## config.mk

```make
export PLATFORM = ihp-sg13g2
export DESIGN_NAME = quad_pixel_packer
export DESIGN_NICKNAME = d
export VERILOG_FILES = /design/src/rtl/quad_pixel_packer.sv
export SDC_FILE = /design/constraint.sdc
export NUM_CORES = 1
export LEC_CHECK = 0
export ABC_CLOCK_PERIOD_IN_PS = 1300
export BUFFER_PORTS_ARGS = -buffer_cell sg13g2_buf_2
export CAP_MARGIN = 10
export CORE_ASPECT_RATIO = 0.6
export CORE_UTILIZATION = 55
export CTS_CLUSTER_DIAMETER = 150
export DETAILED_ROUTE_END_ITERATION = 16
export PLACE_DENSITY = 0.8
export SLEW_MARGIN = 10
export SYNTH_ARGS = -nofsm -noshare
export SYNTH_HDL_FRONTEND = slang
export SYNTH_SLANG_ARGS = --single-unit
```

## constraint.sdc

```tcl
create_clock -name clk -period 1.3 [get_ports clk]
set_input_delay 0.13 -clock clk [delete_from_list [all_inputs] [get_ports clk]]
set_output_delay 0.13 -clock clk [all_outputs]
set_load 0.005 [all_outputs]
```

## src/rtl/quad_pixel_packer.sv

```systemverilog
// Byte-serial to four-lane pixel packer feeding the watermark embedding stage.
// A fill register assembles bytes; an output register holds each quad stable until it is taken.
module quad_pixel_packer #(
    parameter logic [7:0] PAD_VALUE = 8'h00,
    parameter int         QIDX_W    = 16
) (
    input  logic              clk,
    input  logic              rst,
    input  logic [7:0]        in_data,
    input  logic              in_valid,
    input  logic              in_last,
    output logic              in_ready,
    output logic [7:0]        Data1,
    output logic [7:0]        Data2,
    output logic [7:0]        Data3,
    output logic [7:0]        Data4,
    output logic              out_valid,
    input  logic              out_ready,
    output logic              out_last,
    output logic [2:0]        out_count,
    output logic [QIDX_W-1:0] quad_index
);

    // Handshakes: a byte moves when in_valid && in_ready; a quad moves when
    // out_valid && out_ready. in_ready never depends on out_ready.

    localparam logic [QIDX_W-1:0] QIDX_ONE = 1;

    logic [7:0] lane [4];
    logic [1:0] wr_idx;
    logic       fill_full;
    logic [2:0] fill_cnt;
    logic       fill_last;

    logic accept;
    logic transfer;
    logic pop;
    logic fill_done;

    always_comb begin
        in_ready  = !fill_full && !rst;
        accept    = in_valid && in_ready;
        transfer  = fill_full && (!out_valid || out_ready);
        pop       = out_valid && out_ready;
        fill_done = accept && ((wr_idx == 2'd3) || in_last);
    end

    // Fill side: accept and transfer are mutually exclusive because accept needs !fill_full.
    always_ff @(posedge clk) begin
        if (rst) begin
            wr_idx    <= 2'd0;
            fill_full <= 1'b0;
            fill_cnt  <= 3'd0;
            fill_last <= 1'b0;
            for (int i = 0; i < 4; i++) begin
                lane[i] <= 8'h00;
            end
        end else begin
            if (accept) begin
                lane[wr_idx] <= in_data;
                if (fill_done) begin
                    wr_idx    <= 2'd0;
                    fill_full <= 1'b1;
                    fill_cnt  <= {1'b0, wr_idx} + 3'd1;
                    fill_last <= in_last;
                end else begin
                    wr_idx <= wr_idx + 2'd1;
                end
            end
            if (transfer) begin
                fill_full <= 1'b0;
            end
        end
    end

    // Output side: lanes beyond the fill count carry stale bytes, so they are padded here.
    always_ff @(posedge clk) begin
        if (rst) begin
            out_valid  <= 1'b0;
            out_last   <= 1'b0;
            out_count  <= 3'd0;
            Data1      <= 8'h00;
            Data2      <= 8'h00;
            Data3      <= 8'h00;
            Data4      <= 8'h00;
            quad_index <= '0;
        end else begin
            if (transfer) begin
                out_valid <= 1'b1;
                out_last  <= fill_last;
                out_count <= fill_cnt;
                Data1     <= lane[0];
                Data2     <= (fill_cnt > 3'd1) ? lane[1] : PAD_VALUE;
                Data3     <= (fill_cnt > 3'd2) ? lane[2] : PAD_VALUE;
                Data4     <= (fill_cnt > 3'd3) ? lane[3] : PAD_VALUE;
            end else if (pop) begin
                out_valid <= 1'b0;
            end
            if (pop) begin
                quad_index <= out_last ? '0 : quad_index + QIDX_ONE;
            end
        end
    end

endmodule

```

Word-level counts from Yosys, hierarchy flattened --
Memories as Yosys holds them, arrays and structs flattened. A register that Yosys moved wholly into a read port is not among the register bits. Index checks and enable logic that the tools add are counted. W data, S select, Z words.
Storage, ports and cells: bits in registers 52, bits in writable memories 32, bits of input ports 13, output and inout port bits 54, word-level logic and storage cells 48, memories kept 1
Memory list:
- lane | depth 4, bits a word 8, rd ports 4, clocked after memory_dff 1, write ports 4, line 29 | logic [7:0] lane [4];
Cells by class: $add $sub $neg 3, order comparisons 3, equality and inequality tests 1, multiplexer cells 15, reductions and logical operators 14
Operators by type and width (number):
- $mux W8 | 4
- $add A16 B1 Y16 const B | 1
- $mux W16 | 1
- $mux W1 | 8
- $reduce_or A8 Y1 | 1
- $gt A3 B2 Y1 const B | 2
- $logic_and A1 B1 Y1 | 5
- $mux W2 | 2
- $add A2 B1 Y3 const B | 1
- $gt A3 B1 Y1 const B | 1
- $logic_not A1 Y1 | 3
- $add A2 B1 Y2 const B | 1
- $eq A2 B2 Y1 const B | 1
- $logic_or A1 B1 Y1 | 2
- $reduce_and A2 Y1 | 1
- $reduce_bool A2 Y1 | 1
- $reduce_or A2 Y1 | 1

Depth between registers and ports, before layout --
Gate-level depths: netlist of the first run.
depth after elaboration 8, gate-level depth with buffers 6

Worst setup path after synthesis of the first run --
No wires, ideal clock.
kind reg-to-reg, from reg fill_full, to mem lane[0][7], library setup time 0.122 ns, arrival time 0.856 ns, setup slack 0.322 ns, cell stages (with the launch flop) 5, clock period less this slack 0.978 ns, path through dfrbpq_1 -> nor4_1 -> nor2b_1 -> buf_4 -> mux2_1
RTL lines:
- from (decl) | line 31 | logic fill_full;
- from (signal assigned) | line 52 | fill_full <= 1'b0;
- from (signal assigned) | line 63 | fill_full <= 1'b1;
- from (signal assigned) | line 71 | fill_full <= 1'b0;
- to (decl) | line 29

Worst setup path in the final report of the first run --
from reg out_valid, to reg quad_index[9]
On the way: cells in the longest elaborated chain, start to end 1
RTL lines:
- from (decl) | line 17 | output logic out_valid,
- from (signal assigned) | line 79 | out_valid <= 1'b0;
- from (signal assigned) | line 89 | out_valid <= 1'b1;
- from (signal assigned) | line 97 | out_valid <= 1'b0;
- $logic_and A1 B1 Y1 | line 44 | pop = out_valid && out_ready;
- to (signal assigned) | line 100 | quad_index <= out_last ? '0 : quad_index + QIDX_ONE;
- to (decl) | line 21 | output logic [QIDX_W-1:0] quad_index
Every way passes these cells. A chain may end at the register's enable or synchronous reset.

==> PnR_summary.wiki, run 1 <==
{| class="wikitable"
! Metric !! Value
|-
| Cell leakage power || ~280 nW
|-
| HPWL after detailed placement || 10,700 microns
|-
| Wirelength, routed || 13,800 microns
|-
| GPL Wtd Cong || just under 0.5
|-
| Worst slew margin || 0.900
|-
| Antenna diodes || 0
|-
| Fraction of the core area covered by cells at the end of the flow || 0.739
|-
| MaxCap Viol Count || 0
|-
| Peak fanout along the critical path || 6
|-
| Root cell of the clock tree || sg13g2_buf_8
|-
| Area occupied by multi-input gates || between 0.002 and 0.003 sq mm
|-
| Mean cell area of the mapped netlist || 18.6 sq um
|-
| Sequential share of power || 0.573
|-
| Kind of end point of the critical path || flip-flop
|-
| Number of distinct library cell variants in the gate-level netlist after synthesis || 35
|-
| Pins over their fanout limit || 1
|-
| Final Critical Period || between 1 and 1.5 ns
|-
| R2R Setup Slk || roughly 0.13 ns
|-
| Beginning of the worst register-to-register path || out_valid
|-
| P&R area growth vs syn || 28.4%
|-
| Area share of the leading cell type in the synthesized netlist || 0.598
|-
| Startpoint Class || flip-flop
|-
| Number of fill cells in the layout || between 500 and 600
|-
| Cell-internal power || ~5.8 mW
|-
| Required time at the worst-slack endpoint || ~1.5 ns
|-
| Setup repair after global routing missed its margin || false
|-
| Instance count of the mapped netlist || 406
|-
| DR vias/cell || approximately 5.4
|-
| CTS clock-pin slew for the worst setup and hold paths || 0.03 ns
|-
| DR vias || 3,210
|-
| Synth Flop Type || sg13g2_dfrbpq_1
|-
| Final Cycle Share || 0.902
|-
| Clock sink count || 92
|-
| Aggregate global routing overflow || 0
|-
| Post-Synthesis Cell Area || 0.00754 sq mm
|-
| Maximum clock path buffer count || 2
|-
| Timing-limited maximum frequency || between 800 and 900 MHz
|-
| Power after layout || slightly below 7 mW
|-
| Post-route setup TNS || 0 ns
|-
| Max Clock Skew || about 0.0076 ns
|-
| Cells taking the most area after synthesis || sg13g2_dfrbpq_1 60%, sg13g2_nand2_1 6.2%, sg13g2_mux2_1 5.8%
|-
| Area of the core || ~0.013 sq mm
|-
| I/O Buffers || 66
|-
| Slowest Stage Delay on Critical Path || between 0.2 and 0.25 ns
|-
| Top-Level Pins || 67
|-
| Proportion of layout cells with a drive suffix above 1 || 0.166
|-
| Layout Nets || 608
|-
| Initial DRT Pass Iterations || 4
|-
| First-pass GRT wire length || between 20,000 and 25,000 microns
|-
| Total routing resource utilization after global routing || 0.0823
|-
| Die Ht || around 130 microns
|-
| Largest net degree at the start of global routing || 17
|-
| Actual transition at the worst max-transition pin || ~0.25 ns
|-
| Largest area contributor in the synthesized netlist || sg13g2_dfrbpq_1
|-
| Total of flip-flops plus latches after synthesis || a little over 90
|-
| Crit. Startpoint || out_valid
|-
| Length in cells of the worst reg-to-reg path || 5
|-
| Number of hold-slack violations in the final timing report || 0
|-
| Antenna violations before repair || 0
|-
| Gates resized, CTS repair || 0
|-
| Detailed-route DRC error count || 0
|-
| Critical Path Slowest Stage Cell || sg13g2_dfrbpq_1
|-
| Failing checks || max-fanout violations
|-
| Switch share || 0.148
|-
| Count of synthesis-stage warnings from yosys || 1
|-
| Logic gate share of total power || 0.035
|-
| TAP cells || 0
|-
| Number of rows created at floorplan || 23
|-
| Sequential-to-total area share from yosys stat || 0.598
|-
| Remaining antenna violation count after routing || 0
|-
| Clock insertion delay at the later pin of the skew report || around 0.30 ns
|-
| Effective utilization at floorplan || 0.575
|-
| CP Cell Sequence || nand3_1 > buf_1 > nor4_1 > xnor2_1 > nor2_1
|-
| CP Class || reg2reg
|-
| Capturing instance or port of the critical path || quad_index[9]
|-
| Inserted Clock Buffers || 17
|-
| Number of H-tree levels || 4
|-
| Via count of the first global-routing pass || 3,409
|-
| Max-slew violation total from the final report || 0
|-
| Horizontal extent of the die || 186 microns
|-
| Power density of the placed cells || approximately 700 mW/mm^2
|-
| Proportion of power drawn by the clock network || 0.392
|-
| NetSw || just over 1 mW
|-
| CTS tree || done
|-
| Worst supply voltage drop on vdd || roughly 10 mV
|-
| Footprint of the flip-flops and latches || approximately 0.0045 sq mm
|-
| Outcome || complete, but fails checks
|-
| 1st-iter DRT viols || ~140
|-
| Routed WL per cell || 23.2 microns
|-
| Critical register-to-register path endpoint || quad_index[9]
|-
| Final setup violation count || 0
|-
| HP Class || in2reg
|-
| Data arrival time of the critical path || around 1.4 ns
|-
| Die area || around 0.023 sq mm
|}
## cell families (layout without fill, tap and decap cells)
logic type / Yosys count / count (layout) / synth area share
compound gates: 69 / 69 / 0.0873
buf+inv: 32 / 132 / 0.0320
mux: 24 / 24 / 0.0578
simple gates: 177 / 177 / 0.203
other cells: 1 / 92 / 0.000963
flops: 92 / 92 / 0.598
xor+xnor: 11 / 11 / 0.0212
## synthesized netlist by cell type (2+ instances only)
cell type and instances:
sg13g2_a21o_1 2, sg13g2_a21oi_1 41, sg13g2_a22oi_1 8, sg13g2_and2_1 4, sg13g2_and3_1 4, sg13g2_and4_1 2, sg13g2_buf_1 12, sg13g2_buf_2 10
sg13g2_dfrbpq_1 92, sg13g2_inv_1 9, sg13g2_mux2_1 24, sg13g2_nand2_1 64, sg13g2_nand2b_1 4, sg13g2_nand3_1 26, sg13g2_nand3b_1 3, sg13g2_nor2_1 24
sg13g2_nor2b_1 26, sg13g2_nor3_1 4, sg13g2_nor4_1 5, sg13g2_o21ai_1 16, sg13g2_or3_1 3, sg13g2_xnor2_1 8, sg13g2_xor2_1 3
## worst min path at each step
stage          startpoint  cells past startpoint         end
2_1_floorplan  in_data[4]                      2  lane[3][4]
3_3_place_gp   lane[3][1]                      2  lane[3][1]
3_5_place_dp   lane[3][7]                      2  lane[3][7]
4_1_cts        in_data[4]                      3  lane[3][4]
5_1_grt        in_data[4]                      3  lane[3][4]
6_report       in_data[4]                      3  lane[3][4]
## sequential cells by signal, indices dropped and copies added, names as in the netlist
signal,count
fill_cnt,3
fill_full,1
lane,32
wr_idx,2
Data2,8
fill_last,1
Data1,8
out_last,1
Data4,8
out_valid,1
quad_index,16
out_count,3
Data3,8
## metal layers
| layer | vias to the layer above | part of all wire | routed length [microns] | GRT usage |
|---|---|---|---|---|
| Metal2 | 1436 | 0.52 | 7160 | 0.190 |
| Metal4 | 0 | 0.0095 | 131 | 0 |
| Metal3 | 33 | 0.47 | 6550 | 0.144 |
| Metal5 | - | 0 | 0 | 0 |
| Metal1 | 1741 | - | - | - |
## placed cells by master (no fill, tap or decap), types with 5 or more instances in the layout
master,n
sg13g2_a22oi_1,8
sg13g2_tiehi,92
sg13g2_o21ai_1,16
sg13g2_dfrbpq_1,92
sg13g2_buf_1,25
sg13g2_buf_16,16
sg13g2_xnor2_1,8
sg13g2_nor2b_1,26
sg13g2_mux2_1,24
sg13g2_a21oi_1,41
sg13g2_nor2_1,24
sg13g2_nand3_1,26
sg13g2_buf_2,75
sg13g2_nor4_1,5
sg13g2_inv_1,13
sg13g2_nand2_1,64
## area by class of cell
cell class | count | area share
clock buffers | 17 | 0.0774
clock inverters | 4 | 0.00225
inverters | 9 | 0.00506
multi-input cells | 281 | 0.288
flip-flops and latches | 92 | 0.466
tie cells | 92 | 0.0690
repair buffers | 102 | 0.0932
## worst max-delay path: cells and delay by family (launching register included)
family        cells  cell delay [ns]
simple gates      3             0.50
flops             1             0.23
buf+inv           1             0.18
xor+xnor          1             0.14
## stage by stage
stage / instances / hold WS (ns) / setup slack, ns / cell area, sq um
floorplan: 497 / 0.227 / 0.322 / 8200
global placement: 575 / 0.275 / 0.211 / 8890
detailed placement: 575 / 0.284 / 0.176 / 8890
CTS: 597 / 0.0214 / 0.140 / 9680
global route: 597 / 0.0157 / 0.0584 / 9680
finish: 597 / 0.0300 / 0.128 / 9680
## timing repair
item,in CTS,in global routing
hold endpoints to repair,2,0
hold buffers,1,0
setup buffers,0,0
## power by group through the flow
stage,Clock [mW],Sequential [mW],Combinational (mW)
finish,2.69,3.93,0.242
CTS,2.73,3.93,0.236
global placement,0,3.96,0.228
global route,2.84,3.93,0.270
detailed placement,0,3.96,0.233
floorplan,0,3.95,0.153
Power figures use the tool's default switching activity.
==> inputs of run 2 (changes only) <==
--- a/config.mk
+++ b/config.mk
@@ -5,7 +5,7 @@
 export SDC_FILE = /design/constraint.sdc
 export NUM_CORES = 1
 export LEC_CHECK = 0
-export ABC_CLOCK_PERIOD_IN_PS = 1300
+export ABC_CLOCK_PERIOD_IN_PS = 1200
 export BUFFER_PORTS_ARGS = -buffer_cell sg13g2_buf_2
 export CAP_MARGIN = 10
 export CORE_ASPECT_RATIO = 0.6
==> constraint.sdc (replaced) <==
create_clock -name clk -period 1.2 [get_ports clk]
set_input_delay 0.12 -clock clk [delete_from_list [all_inputs] [get_ports clk]]
set_output_delay 0.12 -clock clk [all_outputs]
set_load 0.005 [all_outputs]
==> run 2 against run 1 <==
  * The flow still finishes with violations (max-fanout violations)
  * Clock power increased by 8.9%
  * Wire length up 3.1%
  * Die area unchanged
  * Setup slack worse by 0.028 ns
  * Clock-buffer cell count unchanged
  * Clock skew down 0.0020 ns
  * Hold slack better by 0.0013 ns
  * Global-route usage rose by 0.28 points
  * Sequential cell count unchanged
  * First-iteration DRC count rose by 1.4%
  * Combinational power up 11%
  * Via count up 1.5%
  * Critical path type unchanged
  * Critical endpoint is now quad_index[8]
  * Largest cell class unchanged
  * Largest power group unchanged
==> PnR_summary.wiki, run 2 (synthesis gave the netlist of run 1 again) <==
{| class="wikitable"
! Metric !! Value
|-
| Peak fanout along the critical path || 7 (+1)
|-
| GPL Wtd Cong || 0.489 (+0.74%)
|-
| TAP cells || 0 (unchanged)
|-
| Logic gate share of total power || 0.036 (about the same)
|-
| Sequential share of power || 0.571 (-0.002)
|-
| Proportion of layout cells with a drive suffix above 1 || 0.168 (+0.00250)
|-
| Cell leakage power || 275 nW (-0.71%)
|-
| Critical register-to-register path endpoint || quad_index[8]
|-
| Routed WL per cell || 23.8 microns (+2.6%)
|-
| Number of fill cells in the layout || 556 (-2.8%)
|-
| HP Class || in2reg
|-
| Outcome || complete, but fails checks
|-
| Antenna diodes || 0 (unchanged)
|-
| Startpoint Class || flip-flop
|-
| WL Metal4 || 167 microns (+27%)
|-
| Wirelength, routed || 14,300 microns (+3.1%)
|-
| Wire length on Metal3 || 6580 microns (+0.40%)
|-
| Setup slack at placement || 0.0658 ns (-0.110 ns)
|-
| Failing checks || max-fanout violations
|-
| R2R Setup Slk || 0.1 ns (-0.03 ns)
|-
| Clock sink count || 92 (unchanged)
|-
| Registers with the most flip-flops || lane (32), quad_index (16)
|-
| Number of H-tree levels || 4 (unchanged)
|-
| Switch share || 0.151 (+0.00249)
|-
| Remaining antenna violation count after routing || 0 (unchanged)
|-
| CTS tree || done
|-
| Initial DRT Pass Iterations || 4 (unchanged)
|-
| CP Class || reg2reg
|-
| Final Cycle Share || 0.917 (+0.0154)
|-
| Total routing resource utilization after global routing || 0.0850 (+0.00279)
|-
| Data arrival time of the critical path || 1.27 ns (-0.08 ns)
|-
| Length of routed wiring on Metal2 || 7530 microns (+5.2%)
|-
| Final Critical Period || 1.10 ns (-0.0717 ns)
|-
| Antenna violations before repair || 0 (unchanged)
|-
| Max Clock Skew || 0.00563 ns (-0.00201 ns)
|-
| Post-place instance area || 0.00889 sq mm (about the same)
|-
| Inserted Clock Buffers || 17 (unchanged)
|-
| MaxCap Viol Count || 0 (unchanged)
|-
| Number of hold-slack violations in the final timing report || 0 (unchanged)
|-
| Maximum clock path buffer count || 2 (unchanged)
|-
| Area occupied by multi-input gates || 0.00280 sq mm (+0.65%)
|-
| P&R area growth vs syn || 28.6%
|-
| Largest register FFs || 32 (unchanged)
|-
| Fin worst setup slack || 0.0995 ns (-0.0283 ns)
|-
| Worst slew margin || 0.917 (+0.0172)
|-
| Required time at the worst-slack endpoint || 1.37 ns (-0.10 ns)
|-
| Detailed-route DRC error count || 0 (unchanged)
|-
| Largest net degree at the start of global routing || 17 (unchanged)
|-
| Die Ht || 126 microns (unchanged)
|-
| NetSw || 1.12 mW (+10%)
|-
| First-pass GRT wire length || 22,700 microns (+3.9%)
|-
| Finished Cell Area || 0.00969 sq mm (+0.15%)
|-
| Register containing the most flip-flops in the final layout || lane
|-
| Total instance count after detailed placement || 578 (+0.52%)
|-
| Top-Level Pins || 67 (unchanged)
|-
| CTS clock-pin slew for the worst setup and hold paths || 0.03 ns (about the same)
|-
| Post-route setup TNS || 0 ns (unchanged)
|-
| Pins over their fanout limit || 1 (unchanged)
|-
| Aggregate global routing overflow || 0 (unchanged)
|-
| Final setup violation count || 0 (unchanged)
|-
| Number of rows created at floorplan || 23 (unchanged)
|-
| Effective utilization at floorplan || 0.575 (unchanged)
|-
| Kind of end point of the critical path || flip-flop
|-
| HPWL after detailed placement || 10,600 microns (-0.66%)
|-
| Cell-internal power || 6.33 mW (+8.3%)
|-
| Length in cells of the worst reg-to-reg path || 5 (unchanged)
|-
| Proportion of power drawn by the clock network || 0.393 (about the same)
|-
| Beginning of the worst register-to-register path || out_valid
|-
| Clock insertion delay at the later pin of the skew report || 0.30 ns (about the same)
|-
| Layout Nets || 611 (+0.49%)
|-
| Die area || 0.0234 sq mm (unchanged)
|-
| Footprint of the flip-flops and latches || 0.00451 sq mm (unchanged)
|-
| 1st-iter DRT viols || 140 (+1.4%)
|-
| I/O Buffers || 66 (unchanged)
|-
| Max-slew violation total from the final report || 0 (unchanged)
|-
| Final Non-Filler Cells || 600 (+0.50%)
|-
| Worst supply voltage drop on vdd || 11.5 mV (+12%)
|-
| Commonest non-fill, non-tap cells in the layout || 92 x sg13g2_dfrbpq_1, 92 x sg13g2_tiehi, 75 x sg13g2_buf_2, 64 x sg13g2_nand2_1, 41 x sg13g2_a21oi_1
|-
| Setup repair after global routing missed its margin || false
|-
| Top metal layer carrying routed signals || Metal4
|-
| Min-delay src || in_data[4]
|-
| Via count of the first global-routing pass || 3,444 (+1.0%)
|-
| Actual transition at the worst max-transition pin || 0.208 ns (-0.0430 ns)
|-
| Root cell of the clock tree || sg13g2_buf_8
|-
| Power density of the placed cells || 768 mW/mm^2 (+8.5%)
|-
| DR vias/cell || 5.43 (+0.96%)
|-
| DR vias || 3,257 (+1.5%)
|-
| Number of cells on the worst hold path || 3 (unchanged)
|-
| Horizontal extent of the die || 186 microns (unchanged)
|-
| Area of the core || 0.0131 sq mm (unchanged)
|-
| Endpoint of the worst hold path || lane[3][4]
|-
| Timing-limited maximum frequency || 909 MHz (+6.5%)
|}
[run 2: cell count changes in the layout (fill, tap and decap cells not counted)]
cell / change
sg13g2_buf_1: +5
sg13g2_and2_1: -1
sg13g2_and2_2: +1
sg13g2_buf_8: -1
sg13g2_dlygate4sd3_1: -1
sg13g2_nand2b_1: -1
sg13g2_nand2b_2: +1
sg13g2_nor4_1: -1
sg13g2_nor4_2: +1
[run 2: cell type report]
cell class	instances	share of cell area
multi-input cells	281	0.289
flip-flops and latches	92	0.465
inverters	9	0.00505
clock buffers	17	0.0773
tie cells	92	0.0689
clock inverters	4	0.00225
repair buffers	105	0.0926
[run 2: layer usage]
metal / vias to the layer above / track usage
Metal2: 1465 / 0.201
Metal5: - / 0
Metal3: 44 / 0.144
Metal1: 1748 / -
Metal4: 0 / 0
[run 2: per-stage QoR]
| step | utilization | hold WS [ns] | total power, mW |
|---|---|---|---|
| after floorplan | - | 0.217 | 4.45 |
| after global placement | 0.678 | 0.274 | 4.53 |
| after detailed placement | 0.678 | 0.277 | 4.54 |
| after CTS | 0.737 | 0.0175 | 7.46 |
| after global routing | 0.740 | 0.0228 | 7.64 |
| final | 0.740 | 0.0313 | 7.45 |
[run 2: how the worst max path moves through the flow]
stage	cells past startpoint	slack [ns]	endpoint	start
after floorplan	4	0.22	lane[0][7]	fill_full
after global placement	6	0.1	Data2[3]	rst
after global routing	5	0.005	quad_index[11]	quad_index[6]
after CTS	5	0.08	Data2[6]	out_valid
after detailed placement	6	0.07	Data2[1]	rst
final	5	0.1	quad_index[8]	out_valid
[run 2: critical path, stage by stage (launching register included)]
cell and delay, ns:
sg13g2_dfrbpq_1 0.24, sg13g2_nand3_1 0.18, sg13g2_buf_1 0.18, sg13g2_nor4_1 0.20
sg13g2_xnor2_1 0.13, sg13g2_nor2_1 0.05
[run 2: power groups by stage]
stage,logic [mW],registers [mW],clock network [mW]
3_3_place_gp,0.246,4.29,0
4_1_cts,0.257,4.25,2.96
2_1_floorplan,0.166,4.28,0
6_report,0.269,4.25,2.93
3_5_place_dp,0.252,4.29,0
5_1_grt,0.301,4.25,3.09
[run 2: what timing repair did]
| item | CTS | global route |
|---|---|---|
| hold buffers | 0 | 0 |
| hold endpoints to repair | 0 | 0 |
| setup buffers | 0 | 1 |
| setup endpoints to repair | 0 | 11 |
| resized for setup | 0 | 7 |
==> inputs of run 3 (changes only) <==
--- a/config.mk
+++ b/config.mk
@@ -12,7 +12,9 @@
 export CORE_UTILIZATION = 55
 export CTS_CLUSTER_DIAMETER = 150
 export DETAILED_ROUTE_END_ITERATION = 16
+export MAX_ROUTING_LAYER = Metal4
 export PLACE_DENSITY = 0.8
+export SKIP_CTS_REPAIR_TIMING = 1
 export SLEW_MARGIN = 10
 export SYNTH_ARGS = -nofsm -noshare
 export SYNTH_HDL_FRONTEND = slang
==> run 3 against run 2 <==
  * The flow still finishes with violations (max-fanout violations)
  * Die area stayed put
  * Register-to-register slack hardly changed
  * Wire length down 0.13%
  * Maximum frequency is 0.27% higher
==> PnR_summary.wiki, run 3 (synthesis gave the netlist of run 1 again) <==
{| class="wikitable"
! Metric !! Value
|-
| Length of routed wiring on Metal2 || 7500 microns (-0.37%)
|-
| DR vias/cell || 5.43 (about the same)
|-
| Startpoint Class || flip-flop
|-
| Outcome || complete, but fails checks
|-
| Antenna violations before repair || 0 (unchanged)
|-
| Setup slack at placement || 0.0658 ns (unchanged)
|-
| Inserted Clock Buffers || 17 (unchanged)
|-
| P&R area growth vs syn || 28.6% (unchanged)
|-
| Failing checks || max-fanout violations
|-
| Actual transition at the worst max-transition pin || 0.207 ns (-0.000666 ns)
|-
| Kind of end point of the critical path || flip-flop
|-
| Cell leakage power || 275 nW (unchanged)
|-
| HPWL after detailed placement || 10,600 microns (unchanged)
|-
| Top-Level Pins || 67 (unchanged)
|-
| Clock insertion delay at the later pin of the skew report || 0.30 ns (about the same)
|-
| Layout Nets || 611 (unchanged)
|-
| Post-place instance area || 0.00889 sq mm (unchanged)
|-
| Global Route Metal2 Usage || 0.202 (+0.000383)
|-
| Area of the core || 0.0131 sq mm (unchanged)
|-
| Peak fanout along the critical path || 8 (+1)
|-
| 1st-iter DRT viols || 132 (-5.7%)
|-
| Wirelength, routed || 14,300 microns (-0.13%)
|-
| Largest register FFs || 32 (unchanged)
|-
| DR vias || 3,255 (-0.061%)
|-
| Area occupied by multi-input gates || 0.00280 sq mm (unchanged)
|-
| Pins over their fanout limit || 1 (unchanged)
|-
| Maximum clock path buffer count || 2 (unchanged)
|-
| Die Ht || 126 microns (unchanged)
|-
| Number of hold-slack violations in the final timing report || 0 (unchanged)
|-
| Detailed-route DRC error count || 0 (unchanged)
|-
| GPL Wtd Cong || 0.605 (+24%)
|-
| Aggregate global routing overflow || 0 (unchanged)
|-
| Final setup violation count || 0 (unchanged)
|-
| HP Class || in2reg
|-
| I/O Buffers || 66 (unchanged)
|-
| Final Cycle Share || 0.915 (-0.00250)
|-
| Initial DRT Pass Iterations || 4 (unchanged)
|-
| Final Non-Filler Cells || 600 (unchanged)
|-
| Finished Cell Area || 0.00969 sq mm (unchanged)
|-
| Worst slew margin || 0.917 (about the same)
|-
| MaxCap Viol Count || 0 (unchanged)
|-
| Global routing usage on Metal4 || 0 (unchanged)
|-
| Registers with the most flip-flops || lane (32), quad_index (16)
|-
| Timing-limited maximum frequency || 911 MHz (+0.27%)
|-
| Power after layout || 7.44 mW (about the same)
|-
| CTS clock-pin slew for the worst setup and hold paths || 0.03 ns (about the same)
|-
| Max Clock Skew || 0.00579 ns (+0.000167 ns)
|-
| Register containing the most flip-flops in the final layout || lane
|-
| Total routing resource utilization after global routing || 0.118 (+0.0327)
|-
| Number of H-tree levels || 4 (unchanged)
|-
| Setup repair after global routing missed its margin || false
|-
| Effective utilization at floorplan || 0.575 (unchanged)
|-
| CTS tree || done
|-
| Via count of the first global-routing pass || 3,485 (+1.2%)
|-
| Footprint of the flip-flops and latches || 0.00451 sq mm (unchanged)
|-
| Wire length on Metal3 || 6560 microns (-0.24%)
|-
| Required time at the worst-slack endpoint || 1.37 ns (about the same)
|-
| TAP cells || 0 (unchanged)
|-
| Routing layer with the top usage in global route || Metal2
|-
| Horizontal extent of the die || 186 microns (unchanged)
|-
| Clock sink count || 92 (unchanged)
|-
| Total instance count after detailed placement || 578 (unchanged)
|-
| Post-route setup TNS || 0 ns (unchanged)
|-
| Data arrival time of the critical path || 1.27 ns (about the same)
|-
| WL Metal4 || 191 microns (+14%)
|-
| Final Critical Period || 1.10 ns (-0.00300 ns)
|-
| Proportion of layout cells with a drive suffix above 1 || 0.168 (unchanged)
|-
| First-pass GRT wire length || 22,700 microns (about the same)
|-
| Antenna diodes || 0 (unchanged)
|-
| Number of fill cells in the layout || 556 (unchanged)
|-
| Power density of the placed cells || 768 mW/mm^2 (about the same)
|-
| Number of rows created at floorplan || 23 (unchanged)
|-
| Root cell of the clock tree || sg13g2_buf_8
|-
| Commonest non-fill, non-tap cells in the layout || 92 x sg13g2_dfrbpq_1, 92 x sg13g2_tiehi, 75 x sg13g2_buf_2, 64 x sg13g2_nand2_1, 41 x sg13g2_a21oi_1
|-
| Die area || 0.0234 sq mm (unchanged)
|-
| Remaining antenna violation count after routing || 0 (unchanged)
|-
| Max-slew violation total from the final report || 0 (unchanged)
|-
| Worst supply voltage drop on vdd || 11.6 mV (+0.48%)
|-
| Fin worst setup slack || 0.102 ns (+0.00300 ns)
|-
| Routed WL per cell || 23.8 microns (-0.13%)
|-
| Largest net degree at the start of global routing || 17 (unchanged)
|-
| Metal3 track demand over resource in global routing || 0.144 (-0.000300)
|-
| CP Class || reg2reg
|}
==> run 3: where the power goes <==
group          switching, mW  internal, mW
clock                  0.919          2.00
sequential            0.0243          4.23
combinational          0.174        0.0959
total                   1.12          6.33
==> run 3: stage by stage <==
stage | hold slack [ns] | utilization
final | 0.0310 | 0.740
after global routing | 0.0223 | 0.740
after global placement | 0.274 | 0.678
after floorplan | 0.217 | -
after detailed placement | 0.277 | 0.678
after CTS | 0.0175 | 0.737
==> run 3: cell type report <==
| cell class | instances | area share |
|---|---|---|
| sequential | 92 | 0.465 |
| multi-input combinational | 281 | 0.289 |
| timing repair buffer | 105 | 0.0926 |
| clock buffer | 17 | 0.0773 |
| tie | 92 | 0.0689 |
| inverter | 9 | 0.00505 |
| clock inverter | 4 | 0.00225 |
==> run 3: metal layers <==
| layer | share of wire | vias up |
|---|---|---|
| Metal5 | 0 | - |
| Metal3 | 0.46 | 46 |
| Metal1 | - | 1750 |
| Metal4 | 0.013 | 0 |
| Metal2 | 0.53 | 1459 |
==> run 3: critical path, stage by stage, from the launching register on <==
cell and delay (ns):
sg13g2_dfrbpq_1 0.18, sg13g2_buf_1 0.13, sg13g2_nor2b_2 0.11, sg13g2_nand2b_2 0.08, sg13g2_nor3_2 0.09, sg13g2_buf_2 0.17, sg13g2_mux2_1 0.20
==> run 3: worst paths after layout <==
check | startpoint | to | slack [ns] | cells after the start
hold reg to reg | lane[3][1] | lane[3][1] | 0.28 | 2
setup / recovery | fill_full | lane[1][0] | 0.10 | 6
setup reg to reg | fill_full | lane[1][0] | 0.10 | 6
hold / removal | in_data[4] | lane[3][4] | 0.03 | 3
